Note: the PDK is modified. The flow below ran on IHP SG13G2 with a modified .lib file, in which the cells' delays, pin capacitances and power were randomly rescaled. The results are therefore not those of the original IHP SG13G2. The other PDK files (.lef, .gds, wire RC) are unchanged.

`src/rtl/snn_step_sequencer.sv`:
```
// Autonomous timestep controller for snn_core: fetches events, captures spikes,
// runs optional STDP scans and dumps learned weights over valid/ready streams.
module snn_step_sequencer #(
    parameter int unsigned F        = 48,
    parameter int unsigned N        = 96,
    parameter int unsigned AW       = $clog2(F*N),
    parameter int unsigned EAW      = 16,
    parameter int unsigned TW       = 16,
    parameter int unsigned CORE_LAT = 1
) (
    input  logic           clk,
    input  logic           rstn,
    input  logic           start,
    input  logic [TW-1:0]  num_steps,
    input  logic           learn_en,
    output logic           busy,
    output logic           done,
    output logic [EAW-1:0] ev_addr,
    input  logic [F-1:0]   ev_rdata,
    output logic [F-1:0]   event_vec,
    input  logic [N-1:0]   spikes_vec,
    output logic           stdp_enable,
    output logic [F-1:0]   stdp_pre_bits,
    output logic [N-1:0]   stdp_post_bits,
    output logic [AW-1:0]  rb_addr,
    input  logic [15:0]    rb_data,
    output logic           spk_valid,
    input  logic           spk_ready,
    output logic [N-1:0]   spk_data,
    output logic [TW-1:0]  spk_step,
    output logic           w_valid,
    input  logic           w_ready,
    output logic [15:0]    w_data,
    output logic [AW-1:0]  w_addr
);

    localparam int unsigned   LW       = (CORE_LAT < 1) ? 1 : $clog2(CORE_LAT + 1);
    localparam logic [AW-1:0] LAST_IDX = AW'(F*N - 1);

    typedef enum logic [3:0] {
        S_IDLE,
        S_FETCH,
        S_LOAD,
        S_EVAL,
        S_EMIT,
        S_LEARN,
        S_GAP,
        S_NEXT,
        S_DUMP_RD,
        S_DUMP_CAP,
        S_DUMP_W,
        S_DONE
    } state_t;

    state_t        state, state_n;
    logic [TW-1:0] t;
    logic [TW-1:0] t_last;
    logic          learn;
    logic [LW-1:0] lat_cnt;
    logic [AW-1:0] scan_cnt;
    logic [AW-1:0] dump_addr;

    always_ff @(posedge clk or negedge rstn) begin
        if (!rstn) state <= S_IDLE;
        else       state <= state_n;
    end

    always_comb begin
        state_n     = state;
        busy        = (state != S_IDLE);
        done        = (state == S_DONE);
        spk_valid   = (state == S_EMIT);
        stdp_enable = (state == S_LEARN);
        w_valid     = (state == S_DUMP_W);
        case (state)
            S_IDLE:     if (start) state_n = (num_steps == '0) ? S_DONE : S_FETCH;
            S_FETCH:    state_n = S_LOAD;
            S_LOAD:     state_n = S_EVAL;
            S_EVAL:     if (lat_cnt == '0) state_n = S_EMIT;
            S_EMIT:     if (spk_ready) state_n = learn ? S_LEARN : S_NEXT;
            S_LEARN:    if (scan_cnt == LAST_IDX) state_n = S_GAP;
            S_GAP:      state_n = S_NEXT;
            S_NEXT: begin
                if (t != t_last) state_n = S_FETCH;
                else             state_n = learn ? S_DUMP_RD : S_DONE;
            end
            S_DUMP_RD:  state_n = S_DUMP_CAP;
            S_DUMP_CAP: state_n = S_DUMP_W;
            S_DUMP_W:   if (w_ready) state_n = (dump_addr == LAST_IDX) ? S_DONE : S_DUMP_RD;
            S_DONE:     state_n = S_IDLE;
            default:    state_n = S_IDLE;
        endcase
    end

    always_ff @(posedge clk or negedge rstn) begin
        if (!rstn) begin
            t         <= '0;
            t_last    <= '0;
            learn     <= 1'b0;
            event_vec <= '0;
            lat_cnt   <= '0;
            spk_data  <= '0;
            spk_step  <= '0;
            scan_cnt  <= '0;
            dump_addr <= '0;
            w_data    <= '0;
            w_addr    <= '0;
        end else begin
            case (state)
                S_IDLE: begin
                    if (start && (num_steps != '0)) begin
                        t      <= '0;
                        t_last <= num_steps - 1'b1;
                        learn  <= learn_en;
                    end
                end
                S_LOAD: begin
                    event_vec <= ev_rdata;
                    lat_cnt   <= LW'(CORE_LAT);
                end
                // Capture one cycle after the counter expires so a registered core has settled.
                S_EVAL: begin
                    if (lat_cnt != '0) begin
                        lat_cnt <= lat_cnt - 1'b1;
                    end else begin
                        spk_data <= spikes_vec;
                        spk_step <= t;
                    end
                end
                S_EMIT: if (spk_ready) scan_cnt <= '0;
                S_LEARN: scan_cnt <= scan_cnt + 1'b1;
                S_NEXT: begin
                    if (t != t_last) begin
                        t <= t + 1'b1;
                    end else begin
                        event_vec <= '0;
                        dump_addr <= '0;
                    end
                end
                S_DUMP_CAP: begin
                    w_data <= rb_data;
                    w_addr <= dump_addr;
                end
                S_DUMP_W: if (w_ready && (dump_addr != LAST_IDX)) dump_addr <= dump_addr + 1'b1;
                default: ;
            endcase
        end
    end

    assign stdp_pre_bits  = stdp_enable ? event_vec : '0;
    assign stdp_post_bits = stdp_enable ? spk_data : '0;
    assign rb_addr        = dump_addr;

    generate
        if (TW >= EAW) begin : g_addr_trunc
            assign ev_addr = t[EAW-1:0];
        end else begin : g_addr_ext
            assign ev_addr = {{(EAW-TW){1'b0}}, t};
        end
    endgenerate

endmodule

```
`config.mk`:
```
export PLATFORM = ihp-sg13g2
export DESIGN_NAME = snn_step_sequencer
export DESIGN_NICKNAME = d
export VERILOG_FILES = /design/src/rtl/snn_step_sequencer.sv
export SDC_FILE = /design/constraint.sdc
export NUM_CORES = 1
export LEC_CHECK = 0
export ABC_AREA = 1
export BUFFER_PORTS_ARGS = -buffer_cell sg13g2_buf_2
export CORE_UTILIZATION = 25
export DETAILED_ROUTE_END_ITERATION = 6
export GPL_ROUTABILITY_DRIVEN = 0
export LIB_FILES = /design/modified/sg13g2_stdcell_typ_1p20V_25C.lib
export PLACE_DENSITY_LB_ADDON = 0.08
export SLEW_MARGIN = 30
export SYNTH_ARGS = -nofsm -noshare
export SYNTH_HDL_FRONTEND = slang
export SYNTH_SLANG_ARGS = --single-unit
```
`constraint.sdc`:
```
create_clock -name clk -period 2.1 [get_ports clk]
set_clock_uncertainty 0.2 [all_clocks]
set_input_delay 0.105 -clock clk [delete_from_list [all_inputs] [get_ports clk]]
set_output_delay 0.105 -clock clk [all_outputs]
set_load 0.005 [all_outputs]
```
`ihp-sg13g2_excerpts/config.mk`:
```
# From ihp-sg13g2/config.mk (excerpt)
# A value set with ?= is a default, which the design's own settings replace.
export DONT_USE_CELLS += \
sg13g2_lgcp_1 \
sg13g2_sighold \
sg13g2_slgcp_1 \
sg13g2_dfrbp_2
export MIN_ROUTING_LAYER    ?= Metal2
export MAX_ROUTING_LAYER    ?= Metal5
```
`ihp-sg13g2_excerpts/tech.lef`:
```
# From ihp-sg13g2/lef/sg13g2_tech.lef (excerpt)
LAYER Metal2
  TYPE ROUTING ;
  DIRECTION VERTICAL ;
  PITCH 0.48 ;
  WIDTH 0.20 ;
END Metal2
LAYER Metal3
  TYPE ROUTING ;
  DIRECTION HORIZONTAL ;
  PITCH 0.42 ;
  WIDTH 0.20 ;
END Metal3
LAYER Metal4
  TYPE ROUTING ;
  DIRECTION VERTICAL ;
  PITCH 0.48 ;
  WIDTH 0.20 ;
END Metal4
LAYER Metal5
  TYPE ROUTING ;
  DIRECTION HORIZONTAL ;
  PITCH 0.42 ;
  WIDTH 0.20 ;
END Metal5
# From ihp-sg13g2/lef/sg13g2_stdcell.lef (excerpt)
SITE CoreSite
  CLASS CORE ;
  SIZE 0.48 BY 3.78 ;
END CoreSite
```
`ihp-sg13g2_excerpts/setRC.tcl`:
```
# From ihp-sg13g2/setRC.tcl (excerpt)
# kohm/um and pF/um, for estimates until the routed wires are extracted.
set_layer_rc -layer Metal2 -resistance 2.53519E-03 -capacitance 1.69121E-04
set_layer_rc -layer Metal3 -resistance 1.54329E-03 -capacitance 1.82832E-04
set_layer_rc -layer Metal4 -resistance 6.31424E-04 -capacitance 1.66454E-04
set_layer_rc -layer Metal5 -resistance 6.84051E-04 -capacitance 8.57431E-05
set_wire_rc -signal -resistance 2.07259E-03 -capacitance 1.73072E-04
set_wire_rc -clock -resistance 2.48603E-03 -capacitance 1.44812E-04
```
`ihp-sg13g2_excerpts/modified/cells.lib`:
```
/* Modified .lib (not the original IHP SG13G2 values) */
/* Excerpt of the modified library that the flow read. Cells: for some kinds of gate, the type with
   the most instances after synthesis (run 1). Some cells of the worst setup path after synthesis
   (run 1) are included. Delay tables are given for some arcs of that path, cut to the rows and
   columns near its slews and loads. Further tables are examples, with their first few index points
   only. Other cells, attributes and tables are omitted. */
/* /design/modified/sg13g2_stdcell_typ_1p20V_25C.lib (modified) */
library (sg13g2_stdcell_typ_1p20V_25C) {
  delay_model : table_lookup;
  capacitive_load_unit (1,pf);
  leakage_power_unit : "1pW";
  time_unit : "1ns";
  voltage_unit : "1V";
  nom_voltage : 1.2;
  power_lut_template (POWER_7x7ds1) {
    variable_1 : input_transition_time;
    variable_2 : total_output_net_capacitance;
  }
  lu_table_template (TIMING_DELAY_7x7ds1) {
    variable_1 : input_net_transition;
    variable_2 : total_output_net_capacitance;
  }
  power_lut_template (passive_POWER_7x1ds1) {
    variable_1 : input_transition_time;
  }
  cell (sg13g2_a21oi_1) {
    area : 9.072;
    cell_leakage_power : 51.5147;
    pin (Y) {
      direction : "output";
      function : "!((A1*A2)+B1)";
      timing () {
        related_pin : "A1";
        timing_sense : negative_unate;
        timing_type : combinational;
        cell_rise (TIMING_DELAY_7x7ds1) {
          index_1 ("0.0186, 0.0966, 0.174");
          index_2 ("0.001, 0.0234, 0.039");
          values ( \
            "0.0469102, 0.178703, 0.268736", \
            "0.0726478, 0.211162, 0.301619", \
            "0.0867366, 0.238452, 0.33006" \
          );
        }
      }
    }
    pin (A1) {
      direction : "input";
      capacitance : 0.00325503;
      rise_capacitance : 0.00322479;
      fall_capacitance : 0.00328527;
    }
    pin (A2) {
      direction : "input";
      capacitance : 0.00329345;
      rise_capacitance : 0.00334349;
      fall_capacitance : 0.00324341;
    }
    pin (B1) {
      direction : "input";
      capacitance : 0.00310855;
      rise_capacitance : 0.0031847;
      fall_capacitance : 0.00303241;
    }
  }
  cell (sg13g2_and3_1) {
    area : 12.7008;
    cell_leakage_power : 51.3317;
    pin (X) {
      direction : "output";
      function : "(A*B*C)";
      timing () {
        related_pin : "A";
        timing_sense : positive_unate;
        timing_type : combinational;
        cell_rise (TIMING_DELAY_7x7ds1) {
          index_1 ("0.0186, 0.0966, 0.174");
          index_2 ("0.001, 0.0234");
          values ( \
            "0.133053, 0.244952", \
            "0.180116, 0.292771", \
            "0.214377, 0.329303" \
          );
        }
      }
    }
    pin (A) {
      direction : "input";
      capacitance : 0.00245965;
      rise_capacitance : 0.00245274;
      fall_capacitance : 0.00246655;
    }
    pin (B) {
      direction : "input";
      capacitance : 0.00243898;
      rise_capacitance : 0.00247983;
      fall_capacitance : 0.00239812;
    }
    pin (C) {
      direction : "input";
      capacitance : 0.00244681;
      rise_capacitance : 0.00249931;
      fall_capacitance : 0.0023943;
    }
  }
  cell (sg13g2_buf_1) {
    area : 7.2576;
    cell_leakage_power : 46.3331;
    pin (X) {
      direction : "output";
      function : "A";
    }
    pin (A) {
      direction : "input";
      capacitance : 0.00215022;
      rise_capacitance : 0.00217809;
      fall_capacitance : 0.00212235;
    }
  }
  cell (sg13g2_buf_4) {
    area : 14.5152;
    pin (X) {
      direction : "output";
      function : "A";
      timing () {
        related_pin : "A";
        timing_sense : positive_unate;
        timing_type : combinational;
        cell_fall (TIMING_DELAY_7x7ds1) {
          index_1 ("0.0186, 0.0966");
          index_2 ("0.001, 0.0936");
          values ( \
            "0.0830513, 0.168439", \
            "0.132794, 0.219523" \
          );
        }
      }
    }
    pin (A) {
      direction : "input";
      capacitance : 0.00351704;
      rise_capacitance : 0.00366624;
      fall_capacitance : 0.00336785;
    }
  }
  cell (sg13g2_buf_8) {
    area : 23.5872;
    pin (X) {
      direction : "output";
      function : "A";
      timing () {
        related_pin : "A";
        timing_sense : positive_unate;
        timing_type : combinational;
        cell_rise (TIMING_DELAY_7x7ds1) {
          index_1 ("0.0186, 0.0966");
          index_2 ("0.001, 0.1872");
          values ( \
            "0.0743076, 0.171186", \
            "0.124592, 0.223034" \
          );
        }
      }
    }
    pin (A) {
      direction : "input";
      capacitance : 0.00813749;
      rise_capacitance : 0.00827341;
      fall_capacitance : 0.00800158;
    }
  }
  cell (sg13g2_dfrbpq_1) {
    area : 48.9888;
    cell_leakage_power : 331.835;
    pin (Q) {
      direction : "output";
      function : "IQ";
      timing () {
        related_pin : "CLK";
        timing_sense : non_unate;
        timing_type : rising_edge;
        cell_rise (TIMING_DELAY_7x7ds1) {
          index_1 ("0.0186, 0.0966, 0.174");
          index_2 ("0.001, 0.0234");
          values ( \
            "0.176633, 0.250358", \
            "0.219088, 0.293463", \
            "0.248094, 0.322332" \
          );
        }
      }
    }
    pin (CLK) {
      direction : "input";
      capacitance : 0.00238192;
      rise_capacitance : 0.00255364;
      fall_capacitance : 0.00218159;
      internal_power () {
        rise_power (passive_POWER_7x1ds1) {
          index_1 ("0.0186, 0.0966, 0.174");
          values ( \
            "0.0082851, 0.00799537, 0.00801517" \
          );
        }
      }
    }
    pin (D) {
      direction : "input";
      capacitance : 0.00122087;
      rise_capacitance : 0.0012122;
      fall_capacitance : 0.00122956;
    }
    pin (RESET_B) {
      direction : "input";
      capacitance : 0.00437453;
      rise_capacitance : 0.00438307;
      fall_capacitance : 0.00436741;
    }
    ff (IQ,IQN) {
      clear : "RESET_B'";
      clocked_on : "CLK";
      next_state : "D";
    }
  }
  cell (sg13g2_inv_1) {
    area : 5.4432;
    cell_leakage_power : 31.5016;
    pin (Y) {
      direction : "output";
      function : "!(A)";
      timing () {
        related_pin : "A";
        timing_sense : negative_unate;
        timing_type : combinational;
        cell_rise (TIMING_DELAY_7x7ds1) {
          index_1 ("0.0186, 0.0966");
          index_2 ("0.001, 0.0234");
          values ( \
            "0.0271454, 0.112064", \
            "0.0525801, 0.16814" \
          );
        }
      }
    }
    pin (A) {
      direction : "input";
      capacitance : 0.00286745;
      rise_capacitance : 0.0029192;
      fall_capacitance : 0.00281571;
    }
  }
  cell (sg13g2_mux2_1) {
    area : 18.144;
    cell_leakage_power : 150.267;
    pin (X) {
      direction : "output";
      function : "(!S*A0)+(S*A1)";
      timing () {
        related_pin : "A0";
        timing_sense : positive_unate;
        timing_type : combinational;
        cell_rise (TIMING_DELAY_7x7ds1) {
          index_1 ("0.0186, 0.0966");
          index_2 ("0.001, 0.0234, 0.039");
          values ( \
            "0.0614324, 0.116346, 0.150862", \
            "0.0890472, 0.144219, 0.178811" \
          );
        }
      }
      internal_power () {
        related_pin : "S";
        rise_power (POWER_7x7ds1) {
          index_1 ("0.0186, 0.0966");
          index_2 ("0.001, 0.0234");
          values ( \
            "0.0058999, 0.00614729", \
            "0.00584053, 0.00607537" \
          );
        }
      }
    }
    pin (A0) {
      direction : "input";
      capacitance : 0.00297519;
      rise_capacitance : 0.00302062;
      fall_capacitance : 0.00292975;
    }
    pin (A1) {
      direction : "input";
      capacitance : 0.00308653;
      rise_capacitance : 0.00313178;
      fall_capacitance : 0.00304128;
    }
    pin (S) {
      direction : "input";
      capacitance : 0.00540383;
      rise_capacitance : 0.00545335;
      fall_capacitance : 0.00535431;
    }
  }
  cell (sg13g2_nand2_1) {
    area : 7.2576;
    cell_leakage_power : 50.3723;
    pin (Y) {
      direction : "output";
      function : "!(A*B)";
    }
    pin (A) {
      direction : "input";
      capacitance : 0.00277049;
      rise_capacitance : 0.00281053;
      fall_capacitance : 0.00273045;
    }
    pin (B) {
      direction : "input";
      capacitance : 0.002859;
      rise_capacitance : 0.00297219;
      fall_capacitance : 0.00274579;
    }
  }
  cell (sg13g2_nand3_1) {
    area : 9.072;
    pin (Y) {
      direction : "output";
      function : "!(A*B*C)";
      timing () {
        related_pin : "A";
        timing_sense : negative_unate;
        timing_type : combinational;
        cell_fall (TIMING_DELAY_7x7ds1) {
          index_1 ("0.0186, 0.0966, 0.174");
          index_2 ("0.001, 0.0234, 0.039");
          values ( \
            "0.0373402, 0.153207, 0.23231", \
            "0.0590075, 0.184519, 0.264073", \
            "0.0727882, 0.21448, 0.295608" \
          );
        }
      }
    }
    pin (A) {
      direction : "input";
      capacitance : 0.00276458;
      rise_capacitance : 0.00279911;
      fall_capacitance : 0.00273005;
    }
    pin (B) {
      direction : "input";
      capacitance : 0.00288911;
      rise_capacitance : 0.00299031;
      fall_capacitance : 0.00278791;
    }
    pin (C) {
      direction : "input";
      capacitance : 0.00286;
      rise_capacitance : 0.00297624;
      fall_capacitance : 0.00274377;
    }
  }
  cell (sg13g2_nand4_1) {
    area : 10.8864;
    pin (Y) {
      direction : "output";
      function : "!(A*B*C*D)";
      timing () {
        related_pin : "A";
        timing_sense : negative_unate;
        timing_type : combinational;
        cell_fall (TIMING_DELAY_7x7ds1) {
          index_1 ("0.0186, 0.0966, 0.174, 0.3294");
          index_2 ("0.001, 0.0234");
          values ( \
            "0.0485709, 0.200778", \
            "0.0707912, 0.229076", \
            "0.0864475, 0.257333", \
            "0.108855, 0.3084" \
          );
        }
      }
      timing () {
        related_pin : "B";
        timing_sense : negative_unate;
        timing_type : combinational;
        cell_fall (TIMING_DELAY_7x7ds1) {
          index_1 ("0.0186, 0.0966");
          index_2 ("0.001, 0.0234");
          values ( \
            "0.0605397, 0.211818", \
            "0.0825388, 0.239041" \
          );
        }
      }
    }
    pin (A) {
      direction : "input";
      capacitance : 0.00275619;
      rise_capacitance : 0.00278637;
      fall_capacitance : 0.002726;
    }
    pin (B) {
      direction : "input";
      capacitance : 0.00288993;
      rise_capacitance : 0.0029827;
      fall_capacitance : 0.00279714;
    }
    pin (C) {
      direction : "input";
      capacitance : 0.00290791;
      rise_capacitance : 0.00301288;
      fall_capacitance : 0.00280293;
    }
    pin (D) {
      direction : "input";
      capacitance : 0.00287937;
      rise_capacitance : 0.00299642;
      fall_capacitance : 0.00276232;
    }
  }
  cell (sg13g2_nor2b_1) {
    area : 9.072;
    cell_leakage_power : 87.2729;
    pin (Y) {
      direction : "output";
      function : "!(A+!B_N)";
      internal_power () {
        related_pin : "B_N";
        rise_power (POWER_7x7ds1) {
          index_1 ("0.0186, 0.0966, 0.174");
          index_2 ("0.001, 0.0234");
          values ( \
            "0.00270682, 0.00281058", \
            "0.00264501, 0.00277783", \
            "0.00262432, 0.00274631" \
          );
        }
      }
    }
    pin (A) {
      direction : "input";
      capacitance : 0.00283578;
      rise_capacitance : 0.00290746;
      fall_capacitance : 0.00276409;
    }
    pin (B_N) {
      direction : "input";
      capacitance : 0.00219795;
      rise_capacitance : 0.00222725;
      fall_capacitance : 0.00216867;
    }
  }
  cell (sg13g2_nor3_2) {
    area : 16.3296;
    pin (Y) {
      direction : "output";
      function : "!(A+B+C)";
      timing () {
        related_pin : "C";
        timing_sense : negative_unate;
        timing_type : combinational;
        cell_rise (TIMING_DELAY_7x7ds1) {
          index_1 ("0.0186, 0.0966, 0.174, 0.3294, 0.6408");
          index_2 ("0.001, 0.0468");
          values ( \
            "0.0490758, 0.268738", \
            "0.073699, 0.299809", \
            "0.0888186, 0.332255", \
            "0.109591, 0.395176", \
            "0.13961, 0.498102" \
          );
        }
      }
    }
    pin (A) {
      direction : "input";
      capacitance : 0.0055869;
      rise_capacitance : 0.00552309;
      fall_capacitance : 0.00565071;
    }
    pin (B) {
      direction : "input";
      capacitance : 0.00557925;
      rise_capacitance : 0.00557765;
      fall_capacitance : 0.00558084;
    }
    pin (C) {
      direction : "input";
      capacitance : 0.00540469;
      rise_capacitance : 0.00557086;
      fall_capacitance : 0.00523852;
    }
  }
  cell (sg13g2_o21ai_1) {
    area : 9.072;
    cell_leakage_power : 62.0536;
    pin (Y) {
      direction : "output";
      function : "!((A1+A2)*B1)";
      timing () {
        related_pin : "A1";
        timing_sense : negative_unate;
        timing_type : combinational;
        cell_rise (TIMING_DELAY_7x7ds1) {
          index_1 ("0.0186, 0.0966");
          index_2 ("0.001, 0.0234, 0.039");
          values ( \
            "0.0929097, 0.310842, 0.460068", \
            "0.132534, 0.355884, 0.505504" \
          );
        }
      }
    }
    pin (A1) {
      direction : "input";
      capacitance : 0.00330412;
      rise_capacitance : 0.0033949;
      fall_capacitance : 0.00321334;
    }
    pin (A2) {
      direction : "input";
      capacitance : 0.00327379;
      rise_capacitance : 0.00345699;
      fall_capacitance : 0.00309059;
    }
    pin (B1) {
      direction : "input";
      capacitance : 0.00314544;
      rise_capacitance : 0.00323363;
      fall_capacitance : 0.00305725;
    }
  }
  cell (sg13g2_or2_1) {
    area : 9.072;
    cell_leakage_power : 48.2559;
    pin (X) {
      direction : "output";
      function : "(A+B)";
      timing () {
        related_pin : "A";
        timing_sense : positive_unate;
        timing_type : combinational;
        cell_rise (TIMING_DELAY_7x7ds1) {
          index_1 ("0.0186, 0.0966");
          index_2 ("0.001, 0.0234, 0.039");
          values ( \
            "0.049039, 0.106437, 0.144223", \
            "0.0813714, 0.139224, 0.177057" \
          );
        }
      }
    }
    pin (A) {
      direction : "input";
      capacitance : 0.00239469;
      rise_capacitance : 0.00238552;
      fall_capacitance : 0.00240384;
    }
    pin (B) {
      direction : "input";
      capacitance : 0.00222821;
      rise_capacitance : 0.00227849;
      fall_capacitance : 0.00217791;
    }
  }
  cell (sg13g2_xnor2_1) {
    area : 14.5152;
    cell_leakage_power : 77.9068;
    pin (Y) {
      direction : "output";
      function : "!(A^B)";
      timing () {
        related_pin : "A";
        timing_sense : non_unate;
        timing_type : combinational;
        cell_rise (TIMING_DELAY_7x7ds1) {
          index_1 ("0.0186, 0.0966");
          index_2 ("0.001, 0.0234, 0.039");
          values ( \
            "0.0549401, 0.188279, 0.27911", \
            "0.0827572, 0.220769, 0.311968" \
          );
        }
      }
    }
    pin (A) {
      direction : "input";
      capacitance : 0.00483474;
      rise_capacitance : 0.00486328;
      fall_capacitance : 0.0048062;
    }
    pin (B) {
      direction : "input";
      capacitance : 0.00437595;
      rise_capacitance : 0.00439426;
      fall_capacitance : 0.00435763;
    }
  }
}
```
The following results are with the modified .lib, not the original.
* Word level (Yosys, flattened, before mapping)
Index checks and enable logic that the tools add are counted.
** Storage, ports and cells
- Register bits after elaboration :: 253
** Cells by class
- $add $sub $neg :: 5
- Equality and inequality tests :: 24
- Multiplexer cells :: 25
- Bitwise operators :: 1
- Reduce and logical (&&, ||, !) cells :: 18
** Operator list (count)
- 48-bit 2-to-1 mux :: 2
- 96-bit 2-to-1 mux :: 1
- 48-bit one-hot mux with 2 select lines :: 1
- 13-bit one-hot mux with 2 select lines :: 2
- 4-bit one-hot mux with 11 select lines :: 1
- 13-bit 2-to-1 mux :: 3
- 16-bit 2-to-1 mux :: 2
- 16-bit one-hot mux with 2 select lines :: 1
- 4-bit 2-to-1 mux :: 7
- 13-bit by 1-bit adder with 13-bit output, second input constant :: 2
- 13-bit equality test, second input constant :: 2
- 16-bit by 1-bit adder with 16-bit output, second input constant :: 1
- 4-bit by 3-bit equality test with 1-bit output, second input constant :: 4
- 4-bit equality test, second input constant :: 4
- 16-bit zero test :: 1
- 16-bit != test :: 1
- 16-bit nonzero test :: 1
- 16-bit by 1-bit subtractor with 16-bit output, second input constant :: 1
- 13-bit != test, second input constant :: 1
- 2-bit != test, second input constant :: 5
- 2-bit nonzero test :: 5
- 4-bit by 2-bit equality test with 1-bit output, second input constant :: 2
- 2-bit by 1-bit != test with 1-bit output, second input constant :: 4
- 2-bit AND reduction :: 4
- other kinds (11) :: 15

* Logic depth before layout (Yosys ltp)
Gate-level depths: netlist (run 1).
- Depth in word-level cells :: 4
- Mapped depth :: 14

* Least setup slack after synthesis (run 1)
Ideal clock, no wire load.
- Kind :: in2reg
- From :: in num_steps[2]
- To :: reg t[7], in the netlist ev_addr[7]
- Setup time :: 132 ps
- Data arrival time :: 1461 ps
- Slack :: 307 ps
- Cell stages on the path :: 13
- Buffers on the path :: 3
- Cells stage by stage :: inv_1 -> nand4_1 -> nor3_2 -> nand4_1 -> nor3_2 -> nand4_1 -> nand2_2 -> buf_8 -> nand3_1 -> buf_4 -> buf_16 -> nand2_2 -> nand2_2
** Between the ends
- Cells in the longest elaborated chain, start to end :: 4
** RTL lines
- start: declaration :: RTL line 14 : input logic [TW-1:0] num_steps,
- 16-bit nonzero test :: RTL line 111 : if (start && (num_steps != '0)) begin
- 1-bit logical AND :: RTL line 111
- 2-bit != test (no source line)
- 3-bit AND reduction (no source line)
- end signal: assignment :: RTL line 134 : t <= t + 1'b1;
- end: declaration :: RTL line 56 : logic [TW-1:0] t;
No other way between the ends.
A chain may end at the register's enable or synchronous reset.

* Worst setup path after layout (run 1)
- From :: in num_steps[1]
- To :: reg t_last[9]
** Between the ends
- Cells in the longest elaborated chain, start to end :: 3
- Elaborated cells on any way between the ends :: 4
- Those cells by class :: add/sub: 1; reduce/logical: 3
** RTL lines
- branches (longest 3 deep; another with 16-bit by 1-bit subtractor with 16-bit output)
- end signal: assignment :: RTL line 113 : t_last <= num_steps - 1'b1;
- end: declaration :: RTL line 57 : logic [TW-1:0] t_last;
Parallel ways; which one is timed is not known.

* The excerpt's cells in the synthesized netlist (run 1)
** Instances and area
- dfrbpq_1 :: count 253, area 12394.2 um^2
- nand2_1 :: count 180, area 1306.4 um^2
- nor2b_1 :: count 153, area 1388.0 um^2
- inv_1 :: count 117, area 636.9 um^2
- mux2_1 :: count 115, area 2086.6 um^2
- o21ai_1 :: count 91, area 825.6 um^2
- buf_1 :: count 53, area 384.7 um^2
- nand4_1 :: count 27, area 293.9 um^2
- nand3_1 :: count 24, area 217.7 um^2
- xnor2_1 :: count 22, area 319.3 um^2
- a21oi_1 :: count 16, area 145.2 um^2
- buf_8 :: count 4, area 94.3 um^2
- nor3_2 :: count 2, area 32.7 um^2
- buf_4 :: count 1, area 14.5 um^2
- and3_1 :: count 1, area 12.7 um^2
- or2_1 :: count 1, area 9.1 um^2
- other types (15) :: count 153, area 1485.9 um^2
- total :: count 1213, area 21647.5 um^2

* Worst setup path after synthesis (run 1), arc by arc
Ideal clock, no wire load.
** Start of the path
- Kind :: in2reg
- Arrival at the input port :: 0.1050 ns
** Arcs
- inv_1 :: arc A -> Y, edges fall -> rise, input transition 0.0000 ns, load 0.0108 pF, arc delay 0.0551 ns, arrival at the output 0.1601 ns
- nand4_1 :: arc B -> Y, edges rise -> fall, input transition 0.0635 ns, load 0.0124 pF, arc delay 0.1514 ns, arrival at the output 0.3115 ns
- nor3_2 :: arc C -> Y, edges fall -> rise, input transition 0.1464 ns, load 0.0094 pF, arc delay 0.1270 ns, arrival at the output 0.4385 ns
- nand4_1 :: arc A -> Y, edges rise -> fall, input transition 0.1191 ns, load 0.0151 pF, arc delay 0.1773 ns, arrival at the output 0.6158 ns
- nor3_2 :: arc C -> Y, edges fall -> rise, input transition 0.1745 ns, load 0.0128 pF, arc delay 0.1516 ns, arrival at the output 0.7674 ns
- nand4_1 :: arc A -> Y, edges rise -> fall, input transition 0.1436 ns, load 0.0136 pF, arc delay 0.1738 ns, arrival at the output 0.9411 ns
- nand2_2 :: arc A -> Y, edges fall -> rise, input transition 0.1649 ns, load 0.0083 pF, arc delay 0.0550 ns, arrival at the output 0.9961 ns
- buf_8 :: arc A -> X, edges rise -> rise, input transition 0.0450 ns, load 0.0275 pF, arc delay 0.1052 ns, arrival at the output 1.1013 ns
- nand3_1 :: arc A -> Y, edges rise -> fall, input transition 0.0377 ns, load 0.0034 pF, arc delay 0.0551 ns, arrival at the output 1.1564 ns
- buf_4 :: arc A -> X, edges fall -> fall, input transition 0.0515 ns, load 0.0326 pF, arc delay 0.1333 ns, arrival at the output 1.2898 ns
- buf_16 :: arc A -> X, edges fall -> fall, input transition 0.0535 ns, load 0.0528 pF, arc delay 0.1184 ns, arrival at the output 1.4081 ns
- nand2_2 :: arc A -> Y, edges fall -> rise, input transition 0.0358 ns, load 0.0055 pF, arc delay 0.0268 ns, arrival at the output 1.4349 ns
- nand2_2 :: arc A -> Y, edges rise -> fall, input transition 0.0275 ns, load 0.0012 pF, arc delay 0.0261 ns, arrival at the output 1.4609 ns
** At the end point
- Data arrival time :: 1.4609 ns
- Required time :: 1.7679 ns
- Slack :: 0.3070 ns

The following results are with the modified .lib, not the original.
==> results of run 1 <==
==> sequential cells by signal (all words and copies together), names as in the netlist <==
signal and count:
lat_cnt 1, scan_cnt 13, w_addr 13, learn 1, ev_addr 16, state 4, spk_data 96, w_data 16
t_last 16, spk_step 16, event_vec 48, rb_addr 13
==> through the flow <==
stage / hold WS [ps] / instance area [um2] / TNS, ps
final: 105 / 33000 / 0
after global routing: 131 / 33000 / -29.0
after CTS: 109 / 32800 / 0
after detailed placement: 98.1 / 27600 / 0
after global placement: 97.8 / 27600 / 0
after floorplan: -0.341 / 21600 / 0
==> final cells by class <==
cell class              count  area (um2)
inverters                 119         673
multi-input cells         775        8000
clock buffers              42        1880
repair buffers            942       10100
flip-flops and latches    253       12400
fillers                  5343       52500
==> power by group <==
part           internal (W)  switching (W)  total (W)
combinational       0.00221        0.00236    0.00457
clock               0.00178        0.00140    0.00318
sequential          0.00697        0.00107    0.00805
total                0.0110        0.00483     0.0158
==> path summary, 6_finish.rpt <==
kind                                 endpoint
worst max register to register    ev_addr[15]
worst min register to register      t_last[2]
worst min-delay path                t_last[2]
min in group asynchronous        spk_data[73]
max in group asynchronous       event_vec[23]
worst max-delay path                t_last[9]
==> kinds of logic (layout without fill, tap and decap cells) <==
logic type | after synthesis | in the layout | share of synthesized area [%]
AO/OA/AOI/OAI | 114 | 114 | 4.89
XOR/XNOR | 26 | 26 | 1.74
buffers and inverters | 185 | 1103 | 6.01
flip-flops | 253 | 253 | 57.3
multiplexers | 115 | 115 | 9.64
AND/OR/NAND/NOR | 520 | 520 | 20.5
==> what timing repair did <==
item / 4_1_cts / 5_1_grt
endpoints found under the setup margin: 113 / 171
setup buffers: 2 / 16
hold buffers: 188 / 0
gates cloned: 0 / 0
gates resized for setup: 35 / 31
pin swaps: 0 / 7
hold endpoints to repair: 195 / 0
==> worst reg2reg max path, stage delays in order, from the launching register on <==
cell and delay (ps):
dfrbpq_1 290, nand3_1 140, nor2b_1 140, nand4_1 170
nor2b_2 120, nand4_1 240, nor2b_2 120, nand4_1 140
nand2_1 50, nand2_1 40, nor2_1 60, nand2_1 50
nand2_1 30
==> metal layers <==
metal,vias to the layer above,track usage (%),wire [um]
Metal4,0,0.145,758
Metal1,5947,-,-
Metal5,-,0,0
Metal3,77,13.0,31100
Metal2,5204,18.9,36300
==> cell usage in the layout, fill, tap and decap left out, types with 35 or more instances in the layout <==
master and n:
buf_1 134, buf_16 47, buf_2 592, dfrbpq_1 250
dlygate4sd3_1 187, inv_1 113, mux2_1 115, nand2_1 177
nand2_2 35, nor2_1 53, nor2b_1 147, o21ai_1 91
==> results.md, run 1 <==
* Status: finished, final reports clean
* Post-Syn Nets at 1395
* Synth top area cells: dfrbpq_1 57%, mux2_1 9.6%, nor2b_1 6.4%
* Kind of critical path: input port to flop
* Fin crit period at 2010 ps
* Worst path buffer plus inverter count at 4
* WL/cell at 32.0 um
* Min-delay src: t_last[2]
* Most frequent cell after synthesis: dfrbpq_1
* Maximum VDD drop at 0.0216 V
* Hold depth at 2
* RSZ-0062 raised after global routing: true
* Hpwl dp at 54600 um
* Commonest cells post-synth: 253 x dfrbpq_1, 180 x nand2_1, 153 x nor2b_1
* # rows at 77
* Total wire length at 68200 um
* Vias at 11.2k
* Final setup viols at 0
* Clk buf depth at 3
* Share of the synthesized area in the top cell type at 57.3%
* Core Area at 85500 um2
* Post-route insts no fill at 2131
* Max stage delay on crit path at 510 ps
* Ant. Diodes at 0
* Delay-heaviest family, CP: buffers and inverters
* CP Cell Sequence: dlygate4sd3_1 > buf_2 > nor2_2 > nand4_1 > nor3_2 > nor2b_2 > inv_1 > o21ai_1 > dlygate4sd3_1 > nand2_1 > nand2_1 > nand2_1
* Prevailing post-synth register cell: dfrbpq_1
* Detail Route Antenna Nets at 0
* Number of I/O port buffers at 548
* Endpoint class of the critical path: flop
* Post-route setup slack at 85.0 ps
* Leak pwr at 2290 nW
* # H-tree levels at 3
* Max-cap violations at 0
* Clock Latency Late Sink at 360 ps
* Vias in the first global route at 12.2k
* FF-to-FF setup slack at 190 ps
* Final Hold Vio Count at 0
* Critical Path Stages at 12
* Period utilization at 96.0%
* Startpoint Class: input port
* Layout Nets at 2314
* Total track usage at 7.86%
* Worst-Margin Slew at 374 ps
* Yosys cell types at 31
* Clk root buf: buf_16
* Largest net degree at the start of global routing at 9
* CTS Buf Count at 41
* Drt pass-1 iters at 6
* Die Y at 329 um
* Max-fanout violation count at 0
* Ys Warns at 1
* Clock sink count at 253
* Fmax at 496 MHz
* Initial antenna violation count at 0
* Die footprint at 108000 um2
* Initial Util at 25.3%
* Leading area contributor after synthesis: dfrbpq_1
* CTS tree: built
* Sequential share of the synthesized area at 57.3%
* Crit Path Max Fanout at 3
* CP most frequent cell: nand2_1
* Tot Pwr at 0.0158 W
* Ratio of cells with drive above 1 in the final layout at 33.7%
* Rel. slew slack at 85.1%
* Worst EP required at 2130 ps
* Remaining Overflow, GRT at 0
* Pwr dens at 478 nW/um2
* Drt via density at 5.27
* Synth Area per Inst at 17.8 um2
* Seq cells post-synth at 253
* Post-Syn Area at 21600 um2
* P&R area growth vs syn at 52.6%
* Final core occ at 38.6%
* FF-to-FF path depth at 12
* Pre-CTS setup slack at 56.9 ps
* Critical path origin: num_steps[1]
* Worst Hold Class: flop to flop
* Final Max Slew Viols at 0
* Top-Level Pins at 549
* Number of remaining DRC errors at 0
* Post-Place Cells at 1883
* Synth Instances at 1213
* DR iter-0 viols at 437
* Clock transition at path regs at 30 ps
* WP data arrival at 2050 ps
* TAP cells at 0
* First-pass GRT wire length at 96900 um
* RR Startpoint: ev_addr[2]
* Die width at 329 um
* Worst path slowest cell: dlygate4sd3_1
No activity file was read; power rests on OpenSTA's default activity.
==> inputs of run 2 (changes only) <==
--- a/config.mk
+++ b/config.mk
@@ -12,6 +12,7 @@
 export GPL_ROUTABILITY_DRIVEN = 0
 export LIB_FILES = /design/modified/sg13g2_stdcell_typ_1p20V_25C.lib
 export PLACE_DENSITY_LB_ADDON = 0.08
+export SKIP_LAST_GASP = 1
 export SLEW_MARGIN = 30
 export SYNTH_ARGS = -nofsm -noshare
 export SYNTH_HDL_FRONTEND = slang
==> constraint.sdc (replaced) <==
create_clock -name clk -period 2.62 [get_ports clk]
set_clock_uncertainty 0.2 [all_clocks]
set_input_delay 0.131 -clock clk [delete_from_list [all_inputs] [get_ports clk]]
set_output_delay 0.131 -clock clk [all_outputs]
set_load 0.005 [all_outputs]
The following results are with the modified .lib, not the original.
==> results.md, run 2 (synthesis gave the netlist of run 1 again) <==
* Status: finished, final reports clean (unchanged)
* DR iter-0 viols at 538 (was 437)
* Initial antenna violation count at 0 (unchanged)
* Top reg by flops: spk_data (unchanged)
* Vias at 11.1k (was 11.2k)
* WL/cell at 32.3 um (was 32.0 um)
* Most frequent cells in the layout: 568 x buf_2, 253 x dfrbpq_1, 191 x dlygate4sd3_1 (was 592 x buf_2, 250 x dfrbpq_1, 187 x dlygate4sd3_1)
* Worst-Margin Slew at 517 ps (was 374 ps)
* Fmax at 403 MHz
* Rel. slew slack at 79.4% (was 85.1%)
* Flop pwr share at 51.5% (was 50.9%)
* Initial Util at 25.3% (unchanged)
* Endpoint class of the critical path: flop (unchanged)
* First-pass GRT wire length at 94300 um (was 96900 um)
* Drt via density at 5.33 (was 5.27)
* Ratio of cells with drive above 1 in the final layout at 31.9% (was 33.7%)
* Largest net degree at the start of global routing at 9 (unchanged)
* Hold WS at 110 ps (was 105 ps)
* Worst path slowest cell: dlygate4sd3_1 (unchanged)
* Switching share of power at 30.5% (was 30.6%)
* # rows at 77 (unchanged)
* Pwr dens at 389 nW/um2 (was 478 nW/um2)
* TNS Setup at 0 ps (unchanged)
* CTS Buf Count at 41 (unchanged)
* Total wire length at 67100 um (was 68200 um)
* Crit Path Max Fanout at 4 (was 3)
* Die Y at 329 um (unchanged)
* Clock sink count at 253 (unchanged)
* Die width at 329 um (unchanged)
* Startpoint Class: input port (unchanged)
* # H-tree levels at 3 (unchanged)
* Post-route insts no fill at 2077 (was 2131)
* Core Area at 85500 um2 (unchanged)
* Max stage delay on crit path at 490 ps (was 510 ps)
* Clock transition at path regs at 30 ps (about the same)
* Final Max Slew Viols at 0 (unchanged)
* CP Cell Sequence: dlygate4sd3_1 > buf_2 > nor2_2 > nand4_1 > nor3_2 > nand4_1 > nor3_2 > nand4_1 > buf_1 > nand3_1 > dlygate4sd3_1 > nor2b_1 (was dlygate4sd3_1 > buf_2 > nor2_2 > nand4_1 > nor3_2 > nor2b_2 > inv_1 > o21ai_1 > dlygate4sd3_1 > nand2_1 > nand2_1 > nand2_1)
* Remaining Overflow, GRT at 0 (unchanged)
* Final setup viols at 0 (unchanged)
* Post-Place Cells at 1844 (was 1883)
* Period utilization at 94.7%
* Pre-CTS setup slack at 350 ps (was 56.9 ps)
* Ant. Diodes at 0 (unchanged)
* Multi-input logic area at 7960 um2 (was 8000 um2)
* Maximum VDD drop at 0.00611 V (was 0.0216 V)
* RSZ-0062 raised after global routing: false (was true)
* Die footprint at 108000 um2 (unchanged)
* Max-fanout violation count at 0 (unchanged)
* WP data arrival at 2510 ps (was 2050 ps)
* Largest regs: spk_data x96, event_vec x48 (unchanged)
* Fill count at 5429 (was 5343)
* Number of I/O port buffers at 548 (unchanged)
* Leak pwr at 2320 nW (was 2290 nW)
* Switch Pwr at 0.00383 W (was 0.00483 W)
* Worst EP required at 2650 ps (was 2130 ps)
* Max reg flops at 96 (unchanged)
* CTS tree: built (unchanged)
* Post-route setup slack at 138 ps (was 85.0 ps)
* Max-cap violations at 0 (unchanged)
* Most common cell after layout, fill and taps aside: buf_2 (unchanged)
* P&R area growth vs syn at 48.9% (was 52.6%)
* # Post-CTS Setup Buffers at 0 (was 2)
* Logic gate share of total power at 28.0% (was 28.9%)
* FF-to-FF setup slack at 440 ps (was 190 ps)
* Total track usage at 7.67% (was 7.86%)
* Kind of critical path: input port to flop (unchanged)
* Clock Latency Late Sink at 360 ps (about the same)
* Clk buf depth at 3 (unchanged)
* Detail Route Antenna Nets at 0 (unchanged)
* Fin crit period at 2480 ps
* Layout Nets at 2260 (was 2314)
* Drt pass-1 iters at 4 (was 6)
* CP most frequent cell: nand4_1 (was nand2_1)
* Pint at 0.00870 W (was 0.0110 W)
* Top-Level Pins at 549 (unchanged)
* Tot Pwr at 0.0125 W (was 0.0158 W)
* Hpwl dp at 53900 um (was 54600 um)
* TAP cells at 0 (unchanged)
* Final Hold Vio Count at 0 (unchanged)
* Vias in the first global route at 11.9k (was 12.2k)
* Number of remaining DRC errors at 0 (unchanged)
* Clock Power Share at 20.5% (was 20.1%)
* Seq. cell area at 12400 um2 (about the same)
* Clk root buf: buf_16 (unchanged)
* Worst Hold Class: flop to flop (unchanged)
==> run 2: changes by cell type in the layout (fill, tap and decap cells not counted), sizes merged <==
cell	delta
buf	-57
dlygate4sd3	+4
dlygate4sd2	-1
==> run 2: what timing repair did <==
item,4_1_cts,5_1_grt
resized for setup,1,2
setup endpoints to repair,2,30
hold buffers,191,0
endpoints found under the hold margin,192,0
==> run 2: worst paths after layout <==
kind,start,to,cells past startpoint
worst min register to register,t_last[3],t_last[3],2
worst min-delay path,t_last[3],t_last[3],2
max in group asynchronous,rstn,w_addr[2],5
worst max-delay path,num_steps[0],t_last[14],12
min in group asynchronous,rstn,spk_data[73],2
worst max register to register,ev_addr[5],event_vec[6],11
==> run 2: layout make-up <==
class / instances / share of cell area, %
timing repair buffer: 888 / 29.0
clock buffer: 42 / 5.84
inverter: 119 / 2.07
sequential: 253 / 38.4
multi-input combinational: 775 / 24.7
==> run 2: routing by layer <==
layer | GRT usage, % | wire length (um) | up-vias
Metal1 | - | - | 5836
Metal2 | 18.5 | 36000 | 5175
Metal3 | 12.7 | 30700 | 65
Metal4 | 0 | 357 | 0
Metal5 | 0 | 0 | -
==> run 2: critical path, delay by kind of cell <==
family / cells / cell delay, ps
AND/OR/NAND/NOR: 8 / 1110
buffers and inverters: 4 / 1280
==> run 2: power by group through the flow <==
stage | Sequential [W] | Clock (W) | Combinational, W
floorplan | 0.00618 | 0 | 0.00180
CTS | 0.00649 | 0.00264 | 0.00357
finish | 0.00645 | 0.00257 | 0.00351
detailed placement | 0.00652 | 0 | 0.00342
global route | 0.00664 | 0.00278 | 0.00392
global placement | 0.00651 | 0 | 0.00345
==> run 2: metrics by stage <==
| stage | instance area, um2 | util (%) |
|---|---|---|
| floorplan | 21600 | - |
| global placement | 27200 | 31.8 |
| detailed placement | 27200 | 31.8 |
| CTS | 32200 | 37.7 |
| global route | 32200 | 37.7 |
| finish | 32200 | 37.7 |
==> inputs of run 3 (changes only) <==
--- a/config.mk
+++ b/config.mk
@@ -5,7 +5,6 @@
 export SDC_FILE = /design/constraint.sdc
 export NUM_CORES = 1
 export LEC_CHECK = 0
-export ABC_AREA = 1
 export BUFFER_PORTS_ARGS = -buffer_cell sg13g2_buf_2
 export CORE_UTILIZATION = 25
 export DETAILED_ROUTE_END_ITERATION = 6
The following results are with the modified .lib, not the original.
==> results.md, run 3 <==
* Worst path slowest cell: dlygate4sd3_1 (unchanged)
* Sequential share of the synthesized area at 57.7% (was 57.3%)
* Drt pass-1 iters at 4 (unchanged)
* Fill count at 5341 (was 5429)
* Synth top area cells: dfrbpq_1 58%, mux2_1 12%, and2_1 6.5% (was dfrbpq_1 57%, mux2_1 9.6%, nor2b_1 6.4%)
* # rows at 77 (unchanged)
* Logic gate share of total power at 27.4% (was 28.0%)
* Placed cell area at 26800 um2 (was 27200 um2)
* Endpoint class of the critical path: flop (unchanged)
* Yosys cell types at 32 (was 31)
* Hpwl dp at 52400 um (was 53900 um)
* Prevailing post-synth register cell: dfrbpq_1 (unchanged)
* Die footprint at 108000 um2 (about the same)
* Drt via density at 5.45 (was 5.33)
* Clock Power Share at 21.1% (was 20.5%)
* Detail Route Antenna Nets at 0 (unchanged)
* CP most frequent cell: dlygate4sd3_1 (was nand4_1)
* TNS Setup at 0 ps (unchanged)
* Initial antenna violation count at 0 (unchanged)
* Top reg by flops: spk_data (unchanged)
* Clock Latency Late Sink at 370 ps (was 360 ps)
* Max-fanout violation count at 0 (unchanged)
* Switching share of power at 31.0% (was 30.5%)
* # H-tree levels at 3 (unchanged)
* Ant. Diodes at 0 (unchanged)
* Worst-Margin Slew at 469 ps (was 517 ps)
* Clock sink count at 253 (unchanged)
* CP Cell Sequence: dlygate4sd3_1 > buf_2 > nor4_2 > nand4_1 > or2_1 > a21oi_1 > nor2_1 > dlygate4sd3_1 > nor3_1 > dlygate4sd3_1 (was dlygate4sd3_1 > buf_2 > nor2_2 > nand4_1 > nor3_2 > nand4_1 > nor3_2 > nand4_1 > buf_1 > nand3_1 > dlygate4sd3_1 > nor2b_1)
* Metal3 Routed Length at 29200 um (was 30700 um)
* Total wire length at 65800 um (was 67100 um)
* Rel. slew slack at 81.3% (was 79.4%)
* CTS Buf Count at 41 (unchanged)
* RSZ-0062 raised after global routing: false (unchanged)
* Total track usage at 7.73% (was 7.67%)
* Most frequent cell after synthesis: dfrbpq_1 (unchanged)
* Pwr dens at 379 nW/um2 (was 389 nW/um2)
* Metal2 Wirelength at 35900 um (was 36000 um)
* Die Y at 328 um (was 329 um)
* Final setup viols at 0 (unchanged)
* Max-cap violations at 0 (unchanged)
* Largest net degree at the start of global routing at 9 (unchanged)
* Synth Area per Inst at 19.7 um2 (was 17.8 um2)
* Vias in the first global route at 11.5k (was 11.9k)
* Synth Instances at 1092 (was 1213)
* Top layer in use: Metal5 (was Metal4)
* Leading area contributor after synthesis: dfrbpq_1 (unchanged)
* Max reg flops at 96 (unchanged)
* Most common cell after layout, fill and taps aside: buf_2 (unchanged)
* Pint at 0.00834 W (was 0.00870 W)
* Crit Path Max Fanout at 5 (was 4)
* P&R area growth vs syn at 48.6% (was 48.9%)
* Vias at 10.6k (was 11.1k)
* Core Area at 85100 um2 (was 85500 um2)
* Switch Pwr at 0.00375 W (was 0.00383 W)
* Clock transition at path regs at 30 ps (about the same)
* Critical path origin: num_steps[0] (unchanged)
* Maximum VDD drop at 0.00679 V (was 0.00611 V)
* WP data arrival at 2520 ps (was 2510 ps)
* Post-Syn Nets at 1274 (was 1395)
* Startpoint Class: input port (unchanged)
* Fmax at 401 MHz (was 403 MHz)
* Design area at 31900 um2 (was 32200 um2)
* Delay-heaviest family, CP: buffers and inverters (unchanged)
* Remaining Overflow, GRT at 0 (unchanged)
* Post-Syn Area at 21500 um2 (was 21600 um2)
* Top-Level Pins at 549 (unchanged)
* Fin crit period at 2490 ps (was 2480 ps)
* Seq cells post-synth at 253 (unchanged)
* First-pass GRT wire length at 94300 um (about the same)
* Final Max Slew Viols at 0 (unchanged)
* Commonest cells post-synth: 253 x dfrbpq_1, 154 x and2_1, 145 x mux2_1 (was 253 x dfrbpq_1, 180 x nand2_1, 153 x nor2b_1)
* Kind of critical path: input port to flop (unchanged)
* Status: finished, final reports clean (unchanged)
* CTS tree: built (unchanged)
* Leak pwr at 2310 nW (was 2320 nW)
* Final Hold Vio Count at 0 (unchanged)
* Number of I/O port buffers at 548 (unchanged)
* Worst Hold Class: flop to flop (unchanged)
* DR WL Metal4 at 696 um (was 357 um)
* Worst path buffer plus inverter count at 4 (unchanged)
* Share of the synthesized area in the top cell type at 57.7% (was 57.3%)
* Ratio of cells with drive above 1 in the final layout at 32.2% (was 31.9%)
* Flop pwr share at 51.5% (about the same)
* Min-delay src: spk_step[12] (was t_last[3])
* Number of remaining DRC errors at 0 (unchanged)
* Layout Nets at 2130 (was 2260)
* Max stage delay on crit path at 500 ps (was 490 ps)
* TAP cells at 0 (unchanged)
* Most frequent cells in the layout: 570 x buf_2, 253 x dfrbpq_1, 193 x dlygate4sd3_1 (was 568 x buf_2, 253 x dfrbpq_1, 191 x dlygate4sd3_1)
* Clk buf depth at 3 (unchanged)
* Worst EP required at 2650 ps (about the same)
* DR iter-0 viols at 400 (was 538)
* Clk root buf: buf_16 (unchanged)
* RR Startpoint: state[1] (was ev_addr[5])
* Ys Warns at 1 (unchanged)
* Largest regs: spk_data x96, event_vec x48 (unchanged)
* Period utilization at 95.1% (was 94.7%)
* Die width at 328 um (was 329 um)
* WL/cell at 33.8 um (was 32.3 um)
* Initial Util at 25.2% (was 25.3%)
[run 3: cell types whose count changed after synthesis, sizes merged, moves of 28 or more]
| cell | previous run | this run |
|---|---|---|
| and2 | 0 | 154 |
| mux2 | 115 | 145 |
| nand2 | 212 | 121 |
| xor2 | 4 | 32 |
| nor2b | 153 | 7 |
| inv | 119 | 10 |
[run 3: area by class of cell]
class                      instances  area (um2)  area share (%)
clock buffer                      42        1880            5.90
inverter                          10        54.4           0.171
multi-input combinational        746        8180            25.7
sequential                       253       12400            38.8
timing repair buffer             896        9390            29.4
[run 3: worst register-to-register path, delay by kind of cell, from the launching register on]
kind            cells  stage delay, ps
flops               1             250
simple gates        4             450
compound gates      1             100
buf+inv             4            1340
[run 3: worst paths after layout]
| path | depth (start not counted) | to | slack (ps) |
|---|---|---|---|
| max | 10 | t_last[14] | 130 |
| min | 1 | spk_step[12] | 120 |
| max reg2reg | 9 | t_last[14] | 160 |
| min reg2reg | 1 | spk_step[12] | 120 |
| max in group asynchronous | 4 | w_addr[9] | 1360 |
| min in group asynchronous | 2 | spk_data[13] | 150 |
[run 3: kinds of logic after synthesis]
| group | Yosys count | share of synthesized area (%) |
|---|---|---|
| simple gates | 434 | 17.4 |
| flops | 253 | 57.7 |
| mux | 145 | 12.3 |
| compound gates | 120 | 5.20 |
| buf+inv | 93 | 4.18 |
| xor+xnor | 47 | 3.18 |
[run 3: metal layers]
layer	GRT usage, %	vias up
Metal3	12.4	87
Metal5	0	-
Metal1	-	5561
Metal4	0	2
Metal2	19.1	4953
[run 3: power by group through the flow]
stage / clock network (W) / logic [W] / registers, W
3_3_place_gp: 0 / 0.00324 / 0.00628
2_1_floorplan: 0 / 0.00166 / 0.00595
3_5_place_dp: 0 / 0.00320 / 0.00630
4_1_cts: 0.00263 / 0.00337 / 0.00626
5_1_grt: 0.00279 / 0.00373 / 0.00640
6_report: 0.00256 / 0.00332 / 0.00622
[run 3: per-stage QoR]
step | setup WS (ps) | utilization (%) | power, W | instances | hold slack, ps
2_1_floorplan | 872 | - | 0.00761 | 1092 | 40.5
3_3_place_gp | 350 | 31.5 | 0.00952 | 1709 | 111
3_5_place_dp | 208 | 31.5 | 0.00950 | 1709 | 112
4_1_cts | 48.6 | 37.5 | 0.0123 | 1944 | 123
5_1_grt | 7.70 | 37.5 | 0.0129 | 1947 | 131
6_report | 128 | 37.5 | 0.0121 | 1947 | 119
[run 3: repair_timing]
| item | CTS | global route |
|---|---|---|
| hold endpoints to repair | 190 | 0 |
| endpoints found under the setup margin | 0 | 24 |
| hold buffers | 193 | 0 |
| setup buffers | 0 | 3 |
| resized for setup | 0 | 5 |
